## src/rtl/coffee_bus_pkg.sv

```systemverilog
//------------------------------------------------------------------------------
// coffee_bus_pkg : shared constants and read-return tags for the memory bus
// Revision 1.0
//------------------------------------------------------------------------------
`default_nettype none

package coffee_bus_pkg;

  localparam int unsigned c_MEM_AW_DEFAULT    = 13;
  localparam logic [15:0] c_DISP_ADDR_DEFAULT = 16'hFFFF;

  // Owner/source of the read granted in the previous cycle
  typedef enum logic [2:0] {
    SRC_NONE     = 3'd0,
    SRC_CPU_RAM  = 3'd1,
    SRC_CPU_DISP = 3'd2,
    SRC_CPU_NULL = 3'd3,
    SRC_AUX_RAM  = 3'd4,
    SRC_AUX_DISP = 3'd5,
    SRC_AUX_NULL = 3'd6
  } src_t;

  function automatic logic src_is_cpu(input src_t s);
    return (s == SRC_CPU_RAM) || (s == SRC_CPU_DISP) || (s == SRC_CPU_NULL);
  endfunction

  function automatic logic src_is_aux(input src_t s);
    return (s == SRC_AUX_RAM) || (s == SRC_AUX_DISP) || (s == SRC_AUX_NULL);
  endfunction

endpackage

`default_nettype wire

```

## src/rtl/addr_decode.sv

```systemverilog
//------------------------------------------------------------------------------
// addr_decode : classifies a 16-bit word address as RAM, display or unmapped
// Revision 1.0
//------------------------------------------------------------------------------
`default_nettype none

module addr_decode
  import coffee_bus_pkg::*;
#(
  parameter int unsigned MEM_AW    = c_MEM_AW_DEFAULT,
  parameter logic [15:0] DISP_ADDR = c_DISP_ADDR_DEFAULT
) (
  input  logic [15:0] i_addr,
  output logic        o_is_ram,
  output logic        o_is_disp,
  output logic        o_is_unmapped
);

  // 17 bits so that MEM_AW = 16 still yields a valid limit
  localparam logic [16:0] c_RAM_LIMIT = 17'd1 << MEM_AW;

  logic w_is_ram;
  logic w_is_disp;

  assign w_is_ram      = ({1'b0, i_addr} < c_RAM_LIMIT);
  assign w_is_disp     = !w_is_ram && (i_addr == DISP_ADDR);
  assign o_is_ram      = w_is_ram;
  assign o_is_disp     = w_is_disp;
  assign o_is_unmapped = !w_is_ram && !w_is_disp;

endmodule

`default_nettype wire

```

## src/rtl/mem_arbiter.sv

```systemverilog
//------------------------------------------------------------------------------
// mem_arbiter : CPU/aux arbiter for the shared 8K x 32 memory plus display reg
// Revision 1.0
//------------------------------------------------------------------------------
`default_nettype none

module mem_arbiter
  import coffee_bus_pkg::*;
#(
  parameter int unsigned MEM_AW    = c_MEM_AW_DEFAULT,
  parameter logic [15:0] DISP_ADDR = c_DISP_ADDR_DEFAULT,
  parameter int unsigned MAX_WAIT  = 4
) (
  input  logic              clock,
  input  logic              nRst,
  input  logic              cpu_req,
  input  logic              cpu_we,
  input  logic [15:0]       cpu_addr,
  input  logic [31:0]       cpu_wdata,
  output logic              cpu_gnt,
  output logic [31:0]       cpu_rdata,
  output logic              cpu_rvalid,
  input  logic              aux_req,
  input  logic              aux_we,
  input  logic [15:0]       aux_addr,
  input  logic [31:0]       aux_wdata,
  output logic              aux_gnt,
  output logic [31:0]       aux_rdata,
  output logic              aux_rvalid,
  output logic [MEM_AW-1:0] mem_addr,
  output logic [31:0]       mem_wdata,
  output logic              mem_wren,
  input  logic [31:0]       mem_q,
  output logic [15:0]       disp
);

  localparam logic [3:0] c_MAX_WAIT = 4'(MAX_WAIT);

  logic [3:0]  r_wait_cnt;
  src_t        r_src;
  logic [15:0] r_disp;
  logic [31:0] r_cpu_rdata;
  logic [31:0] r_aux_rdata;

  logic        w_cpu_is_ram, w_cpu_is_disp, w_cpu_is_null;
  logic        w_aux_is_ram, w_aux_is_disp, w_aux_is_null;
  logic        w_force;
  logic        w_cpu_gnt, w_aux_gnt, w_any_gnt;
  logic        w_sel_we, w_sel_ram, w_sel_disp, w_sel_null;
  logic [31:0] w_sel_wdata;
  src_t        w_src_nxt;
  logic [31:0] w_ret_data;
  logic        w_cpu_rvalid, w_aux_rvalid;

  addr_decode #(.MEM_AW(MEM_AW), .DISP_ADDR(DISP_ADDR)) u_cpu_dec (
    .i_addr        (cpu_addr),
    .o_is_ram      (w_cpu_is_ram),
    .o_is_disp     (w_cpu_is_disp),
    .o_is_unmapped (w_cpu_is_null)
  );

  addr_decode #(.MEM_AW(MEM_AW), .DISP_ADDR(DISP_ADDR)) u_aux_dec (
    .i_addr        (aux_addr),
    .o_is_ram      (w_aux_is_ram),
    .o_is_disp     (w_aux_is_disp),
    .o_is_unmapped (w_aux_is_null)
  );

  // Aux jumps ahead of the CPU once it has been denied MAX_WAIT times in a row
  assign w_force   = (r_wait_cnt == c_MAX_WAIT);
  assign w_aux_gnt = nRst && aux_req && (w_force || !cpu_req);
  assign w_cpu_gnt = nRst && cpu_req && !w_aux_gnt;
  assign w_any_gnt = w_cpu_gnt || w_aux_gnt;

  assign w_sel_we    = w_aux_gnt ? aux_we        : cpu_we;
  assign w_sel_ram   = w_aux_gnt ? w_aux_is_ram  : w_cpu_is_ram;
  assign w_sel_disp  = w_aux_gnt ? w_aux_is_disp : w_cpu_is_disp;
  assign w_sel_null  = w_aux_gnt ? w_aux_is_null : w_cpu_is_null;
  assign w_sel_wdata = w_aux_gnt ? aux_wdata     : cpu_wdata;

  assign cpu_gnt   = w_cpu_gnt;
  assign aux_gnt   = w_aux_gnt;
  assign mem_addr  = w_aux_gnt ? aux_addr[MEM_AW-1:0] : cpu_addr[MEM_AW-1:0];
  assign mem_wdata = w_sel_wdata;
  assign mem_wren  = w_any_gnt && w_sel_we && w_sel_ram;

  always_comb begin
    w_src_nxt = SRC_NONE;
    if (w_any_gnt && !w_sel_we) begin
      if (w_sel_ram) begin
        w_src_nxt = w_aux_gnt ? SRC_AUX_RAM : SRC_CPU_RAM;
      end else if (w_sel_disp) begin
        w_src_nxt = w_aux_gnt ? SRC_AUX_DISP : SRC_CPU_DISP;
      end else if (w_sel_null) begin
        w_src_nxt = w_aux_gnt ? SRC_AUX_NULL : SRC_CPU_NULL;
      end
    end
  end

  always_comb begin
    w_ret_data = 32'h0;
    case (r_src)
      SRC_CPU_RAM,  SRC_AUX_RAM:  w_ret_data = mem_q;
      SRC_CPU_DISP, SRC_AUX_DISP: w_ret_data = {16'h0, r_disp};
      default:                    w_ret_data = 32'h0;
    endcase
  end

  assign w_cpu_rvalid = src_is_cpu(r_src);
  assign w_aux_rvalid = src_is_aux(r_src);

  assign cpu_rvalid = w_cpu_rvalid;
  assign aux_rvalid = w_aux_rvalid;
  assign cpu_rdata  = w_cpu_rvalid ? w_ret_data : r_cpu_rdata;
  assign aux_rdata  = w_aux_rvalid ? w_ret_data : r_aux_rdata;
  assign disp       = r_disp;

  always_ff @(posedge clock or negedge nRst) begin
    if (!nRst) begin
      r_wait_cnt <= 4'd0;
    end else if (aux_req && !w_aux_gnt) begin
      if (r_wait_cnt != c_MAX_WAIT) begin
        r_wait_cnt <= r_wait_cnt + 4'd1;
      end
    end else begin
      r_wait_cnt <= 4'd0;
    end
  end

  always_ff @(posedge clock or negedge nRst) begin
    if (!nRst) begin
      r_src <= SRC_NONE;
    end else begin
      r_src <= w_src_nxt;
    end
  end

  always_ff @(posedge clock or negedge nRst) begin
    if (!nRst) begin
      r_disp <= 16'h0;
    end else if (w_any_gnt && w_sel_we && w_sel_disp) begin
      r_disp <= w_sel_wdata[15:0];
    end
  end

  // Return data is captured so each port's rdata holds between its reads
  always_ff @(posedge clock or negedge nRst) begin
    if (!nRst) begin
      r_cpu_rdata <= 32'h0;
      r_aux_rdata <= 32'h0;
    end else begin
      if (w_cpu_rvalid) begin
        r_cpu_rdata <= w_ret_data;
      end
      if (w_aux_rvalid) begin
        r_aux_rdata <= w_ret_data;
      end
    end
  end

endmodule

`default_nettype wire

```

## config.mk

```make
export PLATFORM = ihp-sg13g2
export DESIGN_NAME = mem_arbiter
export DESIGN_NICKNAME = d
export VERILOG_FILES = /design/src/rtl/coffee_bus_pkg.sv /design/src/rtl/addr_decode.sv /design/src/rtl/mem_arbiter.sv
export SDC_FILE = /design/constraint.sdc
export NUM_CORES = 1
export LEC_CHECK = 0
export ABC_AREA = 1
export BUFFER_PORTS_ARGS = -buffer_cell sg13g2_buf_2
export CAP_MARGIN = 40
export CORE_ASPECT_RATIO = 0.5
export CORE_UTILIZATION = 47
export CTS_CLUSTER_SIZE = 4
export DETAILED_ROUTE_END_ITERATION = 12
export PLACE_DENSITY_LB_ADDON = 0.15
export SYNTH_ARGS = -nofsm -noshare
export SYNTH_HDL_FRONTEND = slang
export SYNTH_SLANG_ARGS = --single-unit
export TNS_END_PERCENT = 10
```

## constraint.sdc

```tcl
create_clock -name clock -period 1.4 [get_ports clock]
set_input_delay 0.07 -clock clock [delete_from_list [all_inputs] [get_ports clock]]
set_output_delay 0.07 -clock clock [all_outputs]
set_load 0.02 [all_outputs]
```

## ihp-sg13g2_excerpts/config.mk

```make
# From ihp-sg13g2/config.mk (excerpt)
# A value set with ?= is a default, which the design's own settings replace.
export DONT_USE_CELLS += \
sg13g2_lgcp_1 \
sg13g2_sighold \
sg13g2_slgcp_1 \
sg13g2_dfrbp_2
export CORE_MARGIN ?= 17.5
export PLACE_DENSITY ?= 0.65
export MIN_ROUTING_LAYER    ?= Metal2
export MAX_ROUTING_LAYER    ?= Metal5
```

## ihp-sg13g2_excerpts/tech.lef

```lef
# From ihp-sg13g2/lef/sg13g2_tech.lef (excerpt)
LAYER Metal1
  TYPE ROUTING ;
  DIRECTION HORIZONTAL ;
  PITCH 0.42 ;
  WIDTH 0.16 ;
END Metal1
LAYER Metal2
  TYPE ROUTING ;
  DIRECTION VERTICAL ;
  PITCH 0.48 ;
  WIDTH 0.20 ;
END Metal2
LAYER Metal3
  TYPE ROUTING ;
  DIRECTION HORIZONTAL ;
  PITCH 0.42 ;
  WIDTH 0.20 ;
END Metal3
LAYER Metal4
  TYPE ROUTING ;
  DIRECTION VERTICAL ;
  PITCH 0.48 ;
  WIDTH 0.20 ;
END Metal4
LAYER Metal5
  TYPE ROUTING ;
  DIRECTION HORIZONTAL ;
  PITCH 0.42 ;
  WIDTH 0.20 ;
END Metal5
# From ihp-sg13g2/lef/sg13g2_stdcell.lef (excerpt)
SITE CoreSite
  CLASS CORE ;
  SIZE 0.48 BY 3.78 ;
END CoreSite
```

## ihp-sg13g2_excerpts/setRC.tcl

```tcl
# From ihp-sg13g2/setRC.tcl (excerpt)
# Resistance in kohm and capacitance in pF, per um of wire. Final timing uses extracted values instead.
set_layer_rc -layer Metal2 -resistance 2.53519E-03 -capacitance 1.69121E-04
set_layer_rc -layer Metal3 -resistance 1.54329E-03 -capacitance 1.82832E-04
set_layer_rc -layer Metal4 -resistance 6.31424E-04 -capacitance 1.66454E-04
set_layer_rc -layer Metal5 -resistance 6.84051E-04 -capacitance 8.57431E-05
set_wire_rc -signal -resistance 2.07259E-03 -capacitance 1.73072E-04
set_wire_rc -clock -resistance 2.48603E-03 -capacitance 1.44812E-04
```

## ihp-sg13g2_excerpts/cells.lib

```liberty
/* Excerpt of the cell library that the flow read, with its values unchanged. It holds, for a
   selection of cell families, the type with the most total area after synthesis of the first run.
   It also covers part of the worst setup path after layout of the first run. Some of that path's
   arcs have their delay table, with only the index points near the path's slews and loads. Where
   several tables fit an arc's edges, the slowest sets its delay; tables that set no delay on this
   path are left out. The other tables are samples, cut to their first index points. Everything else
   is left out. */
/* ihp-sg13g2/lib/sg13g2_stdcell_typ_1p20V_25C.lib */
library (sg13g2_stdcell_typ_1p20V_25C) {
  delay_model : table_lookup;
  capacitive_load_unit (1,pf);
  leakage_power_unit : "1pW";
  time_unit : "1ns";
  voltage_unit : "1V";
  nom_temperature : 25;
  nom_voltage : 1.2;
  operating_conditions (sg13g2_stdcell_typ_1p20V_25C) {
    process : 1;
    temperature : 25;
    voltage : 1.2;
  }
  lu_table_template (TIMING_DELAY_7x7ds1) {
    variable_1 : input_net_transition;
    variable_2 : total_output_net_capacitance;
  }
  power_lut_template (passive_POWER_7x1ds1) {
    variable_1 : input_transition_time;
  }
  cell (sg13g2_buf_16) {
    area : 45.36;
    pin (X) {
      direction : "output";
      function : "A";
      timing () {
        related_pin : "A";
        timing_sense : positive_unate;
        timing_type : combinational;
        cell_fall (TIMING_DELAY_7x7ds1) {
          index_1 ("0.0186, 0.0966, 0.174");
          index_2 ("0.001, 0.3744");
          values ( \
            "0.0631229, 0.12956", \
            "0.100157, 0.167888", \
            "0.124746, 0.194519" \
          );
        }
      }
    }
    pin (A) {
      direction : "input";
      capacitance : 0.0170499;
    }
  }
  cell (sg13g2_dfrbpq_1) {
    area : 48.9888;
    cell_leakage_power : 510.516;
    pin (Q) {
      direction : "output";
      function : "IQ";
    }
    pin (CLK) {
      direction : "input";
      capacitance : 0.00276968;
      internal_power () {
        rise_power (passive_POWER_7x1ds1) {
          index_1 ("0.0186, 0.0966, 0.174");
          values ( \
            "0.0110468, 0.0106605, 0.0106869" \
          );
        }
      }
    }
    pin (D) {
      direction : "input";
      capacitance : 0.00141962;
    }
    pin (RESET_B) {
      direction : "input";
      capacitance : 0.00508666;
    }
    ff (IQ,IQN) {
      clear : "RESET_B'";
      clocked_on : "CLK";
      next_state : "D";
    }
  }
  cell (sg13g2_dfrbpq_2) {
    area : 50.8032;
    pin (Q) {
      direction : "output";
      function : "IQ";
      timing () {
        related_pin : "CLK";
        timing_sense : non_unate;
        timing_type : rising_edge;
        cell_rise (TIMING_DELAY_7x7ds1) {
          index_1 ("0.0186, 0.0966");
          index_2 ("0.001, 0.0468, 0.078");
          values ( \
            "0.167479, 0.239245, 0.282804", \
            "0.205028, 0.276785, 0.320311" \
          );
        }
      }
    }
    pin (CLK) {
      direction : "input";
      capacitance : 0.00277906;
    }
    pin (D) {
      direction : "input";
      capacitance : 0.00142328;
    }
    pin (RESET_B) {
      direction : "input";
      capacitance : 0.00513072;
    }
    ff (IQ,IQN) {
      clear : "RESET_B'";
      clocked_on : "CLK";
      next_state : "D";
    }
  }
  cell (sg13g2_mux2_1) {
    area : 18.144;
    pin (X) {
      direction : "output";
      function : "(!S*A0)+(S*A1)";
      timing () {
        related_pin : "S";
        timing_sense : negative_unate;
        timing_type : combinational;
        when : "(A0 * !A1)";
        cell_rise (TIMING_DELAY_7x7ds1) {
          index_1 ("0.0186, 0.0966");
          index_2 ("0.001, 0.0234");
          values ( \
            "0.115562, 0.184804", \
            "0.148863, 0.218209" \
          );
        }
      }
    }
    pin (A0) {
      direction : "input";
      capacitance : 0.00278055;
    }
    pin (A1) {
      direction : "input";
      capacitance : 0.00288461;
    }
    pin (S) {
      direction : "input";
      capacitance : 0.00505031;
    }
  }
  cell (sg13g2_nand2_2) {
    area : 10.8864;
    pin (Y) {
      direction : "output";
      function : "!(A*B)";
      timing () {
        related_pin : "A";
        timing_sense : negative_unate;
        timing_type : combinational;
        cell_rise (TIMING_DELAY_7x7ds1) {
          index_1 ("0.0186, 0.0966, 0.174");
          index_2 ("0.001, 0.0468");
          values ( \
            "0.0204448, 0.0866931", \
            "0.0389719, 0.129352", \
            "0.0479238, 0.162963" \
          );
        }
      }
    }
    pin (A) {
      direction : "input";
      capacitance : 0.00559162;
    }
    pin (B) {
      direction : "input";
      capacitance : 0.00571313;
    }
  }
  cell (sg13g2_nand3_1) {
    area : 9.072;
    cell_leakage_power : 87.1848;
    pin (Y) {
      direction : "output";
      function : "!(A*B*C)";
    }
    pin (A) {
      direction : "input";
      capacitance : 0.00287977;
    }
    pin (B) {
      direction : "input";
      capacitance : 0.00300949;
    }
    pin (C) {
      direction : "input";
      capacitance : 0.00297917;
    }
  }
  cell (sg13g2_nor2_2) {
    area : 10.8864;
    pin (Y) {
      direction : "output";
      function : "!(A+B)";
      timing () {
        related_pin : "B";
        timing_sense : negative_unate;
        timing_type : combinational;
        cell_rise (TIMING_DELAY_7x7ds1) {
          index_1 ("0.0186, 0.0966");
          index_2 ("0.001, 0.0234, 0.039");
          values ( \
            "0.0310609, 0.0993172, 0.144975", \
            "0.0515849, 0.133242, 0.179925" \
          );
        }
      }
    }
    pin (A) {
      direction : "input";
      capacitance : 0.00580332;
    }
    pin (B) {
      direction : "input";
      capacitance : 0.00560432;
    }
  }
  cell (sg13g2_o21ai_1) {
    area : 9.072;
    cell_leakage_power : 126.64;
    pin (Y) {
      direction : "output";
      function : "!((A1+A2)*B1)";
    }
    pin (A1) {
      direction : "input";
      capacitance : 0.00337155;
    }
    pin (A2) {
      direction : "input";
      capacitance : 0.0033406;
    }
    pin (B1) {
      direction : "input";
      capacitance : 0.00320963;
    }
  }
}
```

## Word level (Yosys, flattened, before mapping)

Index checks and enable logic that the tools add are counted.

- Word-level logic and storage cells: 65
- Bits of input ports: 134
- Output and inout bits: 130
- Flip-flop bits (word level): 87

- Add/subtract/negate cells: 1
- Equal/unequal tests: 11
- Reduce and logical (&&, ||, !) cells: 28
- $lt $le $gt $ge: 2
- Mux-type cells: 18

Operator list:

| kind | number |
|---|---|
| 32-bit two-way mux | 3 |
| 32-bit one-hot mux with 2 select lines | 1 |
| 16-bit == test, second input constant | 2 |
| 16-bit by 14-bit < comparator with 1-bit output, second input constant | 2 |
| 3-bit two-way mux | 7 |
| 1-bit logical AND | 13 |
| 13-bit two-way mux | 1 |
| 3-bit == test, second input constant | 3 |
| 4-bit two-way mux | 2 |
| 1-bit zero test | 7 |
| 3-bit by 2-bit == test with 1-bit output, second input constant | 2 |
| 1-bit logical OR | 6 |
| 4-bit by 1-bit adder with 4-bit output, second input constant | 1 |
| 4-bit by 3-bit == test with 1-bit output, second input constant | 1 |
| 1-bit two-way mux | 4 |
| 4-bit by 3-bit != test with 1-bit output, second input constant | 1 |
| 2-bit OR reduction | 2 |
| 3-bit by 1-bit == test with 1-bit output, second input constant | 1 |
| 2-bit by 1-bit != test with 1-bit output, second input constant | 1 |

## Longest topological paths before layout

Gate-level depths: netlist of the first run.

- Depth after elaboration: 10
- Mapped depth: 13
- Gate-level depth less buffers: 11

## Modules after synthesis

A second synthesis of the first run with hierarchy kept.

- Cells, all modules: 519
- Area total of the unflattened synthesis: 8336.6 um^2

By module, submodules not included:

| module | area an instance (um^2) | sequential area each (um^2) | times used | cells each |
|---|---|---|---|---|
| mem_arbiter | 7984.6 | 4262.0 | 1 | 483 |
| addr_decode | 176.0 | 0.0 | 2 | 18 |

## Worst setup path before layout of the first run

OpenSTA, ideal clock, no wires.

- Kind: reg2reg
- Start: register r_wait_cnt[0]
- End: register r_disp[10] (netlist: disp[10])
- Data arrival time: 1095 ps
- Slack: 185 ps
- Period minus slack after synthesis: 1215 ps
- Data required time: 1280 ps
- Cell stages (with the launch flop): 10
- Buffers on the path: 2
- Library setup time: 120 ps
- Path through: dfrbpq_1 > nor2_2 > nand2_2 > nand2_2 > nand3_1 > buf_8 > buf_2 > o21ai_1 > nand3_1 > nand2_2

- Elaborated cells on any way between the ends: 11
- Those cells by class: 1 x eq/ne; 3 x mux; 7 x reduce/logical

RTL lines:

| element | line | source |
|---|---|---|
| from (decl) | mem_arbiter.sv:39 | `logic [3:0] r_wait_cnt;` |
| from (signal assigned) | mem_arbiter.sv:123 | `r_wait_cnt <= r_wait_cnt + 4'd1;` |
| 4-bit by 3-bit == test with 1-bit output | mem_arbiter.sv:70 | `assign w_force = (r_wait_cnt == c_MAX_WAIT);` |
| 1-bit logical OR | mem_arbiter.sv:71 | `assign w_aux_gnt = nRst && aux_req && (w_force \|\| !cpu_req);` |
| 1-bit logical AND | mem_arbiter.sv:71 |  |
| 32-bit two-way mux | mem_arbiter.sv:79 | `assign w_sel_wdata = w_aux_gnt ? aux_wdata : cpu_wdata;` |
| net mem_wdata[10] | mem_arbiter.sv:31 | `output logic [31:0] mem_wdata,` |
| to (signal assigned) | mem_arbiter.sv:142 | `r_disp <= w_sel_wdata[15:0];` |
| to (decl) | mem_arbiter.sv:41 | `logic [15:0] r_disp;` |

The timed path passes the listed nets, and every way through them passes these cells.
A chain may end at the register's enable or synchronous reset.

## Worst setup path in the final report of the first run

- Start: register r_wait_cnt[2]
- End: output mem_wdata[25]

- Longest elaborated chain between the ends: 4

RTL lines:

| element | line |
|---|---|
| 4-bit by 3-bit == test with 1-bit output | mem_arbiter.sv:70 |
| 1-bit logical OR | mem_arbiter.sv:71 |
| 1-bit logical AND | mem_arbiter.sv:71 |
| 32-bit two-way mux | mem_arbiter.sv:79 |
| to (decl) | mem_arbiter.sv:31 |

No other way between the ends.

## The excerpt's cells in the synthesized netlist of the first run

Instances and area:

| library cell | number | area (um^2) |
|---|---|---|
| dfrbpq_1 | 87 | 4262.0 |
| o21ai_1 | 57 | 517.1 |
| nand3_1 | 52 | 471.7 |
| mux2_1 | 24 | 435.5 |
| nand2_2 | 26 | 283.0 |
| buf_16 | 1 | 45.4 |
| nor2_2 | 2 | 21.8 |
| types not in the excerpt (16) | 268 | 2087.8 |
| total | 517 | 8124.3 |

## Worst setup path after layout of the first run, arc by arc

Extracted parasitics: loads include the wires, and delays are computed at the effective capacitance, not at the whole load.

- Kind: reg2out
- Launch clock arrival: 0.2915 ns

Arcs:

| library cell | timing arc | edge in and out | input wire delay (ns) | slew at the input (ns) | fanout | load capacitance (pF) | cell delay (ns) |
|---|---|---|---|---|---|---|---|
| dfrbpq_2 | CLK -> Q | rise -> rise | 0.0000 | 0.0281 | 2 | 0.0110 | 0.1876 |
| inv_2 | A -> Y | rise -> fall | 0.0001 | 0.0364 | 2 | 0.0104 | 0.0337 |
| nor2_2 | B -> Y | fall -> rise | 0.0000 | 0.0242 | 1 | 0.0100 | 0.0602 |
| nand2_2 | A -> Y | rise -> fall | 0.0002 | 0.0592 | 2 | 0.0117 | 0.0646 |
| nand2_2 | A -> Y | fall -> rise | 0.0001 | 0.0514 | 2 | 0.0089 | 0.0414 |
| nand3_1 | A -> Y | rise -> fall | 0.0000 | 0.0332 | 2 | 0.0078 | 0.0906 |
| buf_2 | A -> X | fall -> fall | 0.0001 | 0.0890 | 2 | 0.0124 | 0.1094 |
| buf_8 | A -> X | fall -> fall | 0.0001 | 0.0331 | 7 | 0.0458 | 0.0855 |
| buf_16 | A -> X | fall -> fall | 0.0009 | 0.0319 | 6 | 0.0433 | 0.0769 |
| buf_16 | A -> X | fall -> fall | 0.0001 | 0.0241 | 8 | 0.0531 | 0.0749 |
| mux2_1 | S -> X | fall -> rise | 0.0008 | 0.0255 | 1 | 0.0170 | 0.1675 |
| buf_8 | A -> X | rise -> rise | 0.0005 | 0.0824 | 1 | 0.0314 | 0.0986 |

- Data arrival time: 1.3861 ns
- Data required time: 1.3300 ns
- Slack: -0.0561 ns

==> out/results.tsv, run 1 <==
stage	metric	value	unit
timing	rsz0062_at_grt	yes	
clocking	root_buffer	buf_8	
yosys	synth_top_area_share	0.525	
timing	fin_crit	1.46	ns
final_layout	layout-drive-gt1-share	0.425	
detailed_routing	drc	0	
global_route	track_usage	0.110	
clocking	clk_pin_slew	0.03	ns
timing	setup_ws	-0.0561	ns
clocking	clk_latency	0.30	ns
run	drv_cap	0	
worst_setup_path	critPathMaxFanout	8	
timing	finalSetupViolations	38	
global_route	grt_pass1_vias	4829	
yosys	ys_types	23	
timing	finalCritPeriodShare	1.04	
timing	timing.hold.ws	0.00948	ns
yosys	ys_ff_latch	87	
worst_setup_path	critPathLaunchType	flip-flop	
die	die-area	28300	um^2
run_status	outcome	finished with violations	
yosys	synthTopCellsByArea	dfrbpq_1 52%, o21ai_1 6.4%, nand3_1 5.8%, nand2_1 5.4%, mux2_1 5.4%	
global_route	antenna_found_initial	0	
die	placementRows	24	
global_route	grt_start_max_net_pins	17	
yosys	avgSynthCellArea	15.7	um^2
clocking	clk_path_buf_depth	2	
die	start_util	0.483	
timing	final-max-slew-violation-count	0	
yosys	yosys_warnings	1	
worst_setup_path	end_kind	primary output	
detailed_routing	wire_per_inst	27.5	um
run_status	violations	fanout limit, setup timing	
pwr	leakagePower	378	nW
pwr	power.density	615	nW/um^2
timing	tightest_slew	0.252	ns
hold_path	hold_class	in2reg	
worst_setup_path	crit_slowest_cell	dfrbpq_2	
detailed_routing	routed_via_density	5.42	
timing	slew_headroom	0.899	
worst_setup_path	path_class	reg2out	
worst_setup_path	cp.arrival	1.39	ns
place	portBuffers	263	
detailed_routing	drtAntennaViolNets	0	
die	ios	264	
pwr	totalPowerFinal	0.00787	W
place	routabilityCongestion	0.697	
timing	drv_fanout	1	
final_layout	fill_cells	701	
yosys	syn_nets	651	
yosys	syn_inst	517	
yosys	syn_area	8120	um^2
die	taps	0	
final_layout	syn_to_final_growth	57.5	%
die	die_w	221	um
worst_setup_path	crit_chain	inv_2 -> nor2_2 -> nand2_2 -> nand2_2 -> nand3_1 -> buf_2 -> buf_8 -> buf_16 -> buf_16 -> mux2_1 -> buf_8	
detailed_routing	drt_first_iter_violations	349	
timing	max_freq	687	MHz
global_route	grt_pass1_wl	34.6	mm
final_layout	diodes	0	
yosys	yosysTopAreaCell	dfrbpq_1	
timing	hold_viol_final	0	
worst_setup_path	cpPeakStageDelay	0.19	ns
worst_setup_path	required	1.33	ns
detailed_routing	vias	4828	
place	dp.cells	820	
final_layout	fin_nets	1018	
detailed_routing	first_pass_iters	5	
global_route	overflow	0	
clocking	cts_sinks	87	
detailed_routing	drt-total-wl	24.5	mm
die	coreArea	16800	um^2
worst_setup_path	crit_family	buffers and inverters	
final_layout	stdcell_count	891	
yosys	synth_seq_area_share	0.525	
timing	finClkSkew	0.00643	ns
place	dp_hpwl	19.2	mm
clocking	cts_tree	built	
clocking	ctsHtreeMaxLevel	4	
worst_setup_path	cp_num_buf_inv	6	
die	die-height	128	um
clocking	numCtsBuffers	17	
pwr	vdd_drop_max	15100	uV
==> final cells by class <==
type,count,area [um^2],area share
clock inverters,9,49.0,0.00383
multi-input cells,331,3240,0.253
inverters,64,356,0.0278
clock buffers,17,749,0.0586
flip-flops and latches,87,4270,0.334
repair buffers,383,4130,0.323
==> layout by cell type (no fill, tap or decap), drive strengths merged <==
cell,instances
nor2,45
and2,1
nor2b,3
nand2,87
inv,73
nand4,2
nor3,9
xnor2,1
dlygate4sd3,17
o21ai,57
a21oi,34
dfrbpq,87
nand3,52
mux2,24
buf,383
a22oi,16
==> state kept, by name, summed over array words and instances (netlist names) <==
name / count
r_aux_rdata: 32
r_cpu_rdata: 32
disp: 16
r_wait_cnt: 4
r_src: 3
==> what timing repair did <==
action / in CTS / in global routing
setup endpoints to repair: 101 / 125
resized for setup: 54 / 54
hold buffers: 17 / 0
pin swaps: 4 / 14
setup buffers: 11 / 17
endpoints found under the hold margin: 31 / 0
gates cloned: 0 / 0
==> cell families after synthesis <==
family,count (synthesis),synth area share
xor gates and xnor gates,1,0.00179
AOI/OAI and AO/OA,107,0.123
DFF,87,0.525
buffers and inverters,99,0.0904
muxes,24,0.0536
and+or+nand+nor,199,0.207
==> worst register-to-register path, stage delays in order, from the launching register on <==
cell and delay, ns:
dfrbpq_2 0.19, inv_2 0.03, nor2_2 0.06, nand2_2 0.06, nand2_2 0.04, buf_1 0.09, nand2_2 0.06, nor2b_2 0.09
nand2_2 0.08, nand2_2 0.05, nand3_1 0.20, buf_4 0.15, nand2_1 0.04, nand2_1 0.05
==> cells in the mapped netlist <==
master	instances
dfrbpq_1	87
inv_1	63
nand2_1	61
o21ai_1	57
nand3_1	52
nor2_1	43
a21oi_1	34
nand2_2	26
mux2_1	24
buf_1	21
a22oi_1	16
nor3_1	9
buf_2	7
buf_8	4
buf_4	2
nand4_1	2
nor2_2	2
nor2b_2	2
and2_1	1
buf_16	1
inv_2	1
nor2b_1	1
xnor2_1	1
==> through the flow <==
| step | worst slack, ns | util | area [um^2] | setup TNS, ns |
|---|---|---|---|---|
| floorplan | 0.185 | - | 8120 | 0 |
| global placement | 0.138 | 0.640 | 10800 | 0 |
| detailed placement | 0.0827 | 0.640 | 10800 | 0 |
| CTS | -0.0713 | 0.730 | 12300 | -1.57 |
| global route | -0.139 | 0.761 | 12800 | -9.49 |
| finish | -0.0561 | 0.761 | 12800 | -0.852 |
==> layer usage <==
metal	GRT usage	wire length (um)
Metal2	0.263	12800
Metal3	0.183	11000
Metal4	0.00162	660
Metal5	0	4
==> worst paths after layout <==
| kind | slack (ns) | endpoint | cells after the start | start |
|---|---|---|---|---|
| max | -0.06 | mem_wdata[25] | 11 | r_wait_cnt[2] |
| min | 0.009 | r_src[2] | 3 | aux_req |
| max reg2reg | 0.07 | disp[6] | 13 | r_wait_cnt[2] |
| min reg2reg | 0.27 | r_wait_cnt[0] | 1 | r_wait_cnt[0] |
| max in group asynchronous | 0.47 | r_aux_rdata[28] | 5 | nRst |
| min in group asynchronous | 0.22 | r_wait_cnt[2] | 2 | nRst |
==> power breakdown <==
group / switching [W] / total [W] / internal, W
logic: 0.000830 / 0.00151 / 0.000684
clock network: 0.000779 / 0.00251 / 0.00173
registers: 0.0000574 / 0.00385 / 0.00379
(Power assumes the default switching activity.)
==> run 2: changes to the inputs <==
- CTS_CLUSTER_SIZE: 4 -> unset
- MAX_ROUTING_LAYER: unset -> Metal4
- SETUP_SLACK_MARGIN: unset -> 0.05
==> run 2 against run 1 <==
Against the previous run:
- the run still ends with fanout limit, setup timing unresolved
- fmax fell by 1.3%
- die area unchanged
- flip-flop and latch count unchanged
- setup slack worse by 0.018 ns
- non-clock buffer count decreased by 6
- total power fell by 0.74%
- combinational power decreased by 3%
- via count hardly changed
- core utilization down 0.097 points
- largest cell class unchanged
==> out/results.tsv, run 2 (synthesized netlist as in run 1, its figures left out) <==
stage	metric	value	unit
global_route	overflow	0	
hold_path	holdPathStages	3	
timing	rsz0062_at_grt	yes	
die	coreArea	16800	um^2
timing	tightest_slew	0.244	ns
worst_setup_path	reg2reg_slack	0.07	ns
final_layout	mostFrequentLayoutCells	268 x buf_2, 83 x dfrbpq_1, 70 x inv_1	
detailed_routing	routed_via_density	5.45	
timing	setup_ws	-0.0746	ns
clocking	numCtsBuffers	17	
final_layout	final_common_cell	buf_2	
worst_setup_path	path_class	reg2out	
detailed_routing	drc	0	
pwr	vdd_drop_max	11700	uV
detailed_routing	drt_first_iter_violations	365	
worst_setup_path	end_kind	primary output	
final_layout	diodes	0	
die	ios	264	
global_route	grt_pass1_vias	4948	
timing	timing.hold.ws	0.00542	ns
final_layout	multi_input_area	3220	um^2
die	taps	0	
timing	hold_viol_final	0	
worst_setup_path	cp-startpoint	r_wait_cnt[2]	
worst_setup_path	critPathLaunchType	flip-flop	
run_status	violations	fanout limit, setup timing	
die	placementRows	24	
worst_setup_path	required	1.33	ns
run_status	outcome	finished with violations	
timing	drv_fanout	1	
detailed_routing	wire_per_inst	27.8	um
timing	setup_tns	-0.901	ns
pwr	leakagePower	378	nW
final_layout	final_cell_area	12800	um^2
hold_path	whs_endpoint	r_src[2]	
place	post-place-ws	0.0827	ns
timing	max_freq	678	MHz
timing	finalCritPeriodShare	1.05	
die	die-height	128	um
timing	finalSetupViolations	32	
detailed_routing	vias	4827	
final_layout	fin_nets	1012	
global_route	grt_pass1_wl	35.3	mm
clocking	clk_latency	0.29	ns
final_layout	regArea	4270	um^2
place	placed_cell_area	10800	um^2
die	start_util	0.483	
global_route	grt_start_max_net_pins	17	
place	routabilityCongestion	0.887	
place	portBuffers	263	
final_layout	fill_cells	702	
die	die-area	28300	um^2
clocking	clk_path_buf_depth	2	
clocking	ctsHtreeMaxLevel	4	
final_layout	post-route-util	0.760	
worst_setup_path	cp.arrival	1.40	ns
timing	finClkSkew	0.00571	ns
place	dp_hpwl	19.2	mm
pwr	power.density	611	nW/um^2
clocking	root_buffer	buf_8	
clocking	clk_pin_slew	0.03	ns
clocking	cts_tree	built	
detailed_routing	first_pass_iters	4	
worst_setup_path	reg2reg_to	disp[6]	
worst_setup_path	reg2reg_from	r_wait_cnt[2]	
detailed_routing	drt-total-wl	24.6	mm
timing	final-max-slew-violation-count	0	
hold_path	hp-start	aux_req	
global_route	antenna_found_initial	0	
timing	slew_headroom	0.903	
hold_path	hold_class	in2reg	
final_layout	syn_to_final_growth	57.3	%
clocking	cts_sinks	87	
timing	fin_crit	1.47	ns
detailed_routing	drtAntennaViolNets	0	
worst_setup_path	rr_worst_depth	13	
die	die_w	221	um
worst_setup_path	critPathMaxFanout	7	
final_layout	layout-drive-gt1-share	0.428	
run	drv_cap	0	
global_route	track_usage	0.155	
run 2: routing by layer:
| layer | vias to the layer above | track usage | wire length (um) |
|---|---|---|---|
| Metal1 | 2502 | - | - |
| Metal2 | 2213 | 0.267 | 13000 |
| Metal3 | 112 | 0.184 | 11000 |
| Metal4 | 0 | 0.00372 | 637 |
| Metal5 | - | - | 0 |
run 2: cell type report:
cell class / count / share of cell area
flip-flops and latches: 87 / 0.334
clock inverters: 9 / 0.00383
inverters: 64 / 0.0280
repair buffers: 377 / 0.323
clock buffers: 17 / 0.0586
multi-input cells: 331 / 0.252
run 2: critical path: stages (launching register included):
cell and delay (ns):
dfrbpq_2 0.19, inv_2 0.03, nor2_2 0.06, nand2_2 0.06, nand2_2 0.04, nand3_1 0.09
buf_2 0.11, buf_8 0.09, buf_16 0.08, buf_16 0.07, o21ai_1 0.14, buf_2 0.15
run 2: worst max path at each step:
stage / to / slack, ns / cells past startpoint
after floorplan: disp[10] / 0.19 / 9
after global placement: disp[6] / 0.14 / 11
after detailed placement: disp[6] / 0.08 / 11
after CTS: mem_wren / -0.07 / 11
after global routing: mem_addr[2] / -0.14 / 11
final: mem_addr[2] / -0.07 / 11
run 2: repair_timing:
item                                   CTS  global route
setup buffers                           11            11
cloned                                   0             0
gates resized for setup                 65            42
pin swaps                                7            12
endpoints found under the hold margin   31             0
hold buffers                            17             0
setup endpoints to repair              110           125
run 2: power by group:
group | switching (W) | internal (W) | total (W)
Clock | 0.000763 | 0.00173 | 0.00249
Combinational | 0.000818 | 0.000654 | 0.00147
Sequential | 0.0000579 | 0.00379 | 0.00385
Total | 0.00164 | 0.00617 | 0.00781
run 2: through the flow:
stage	instances	power (W)
floorplan	517	0.00450
global placement	820	0.00511
detailed placement	820	0.00513
CTS	874	0.00776
global route	885	0.00807
finish	885	0.00781
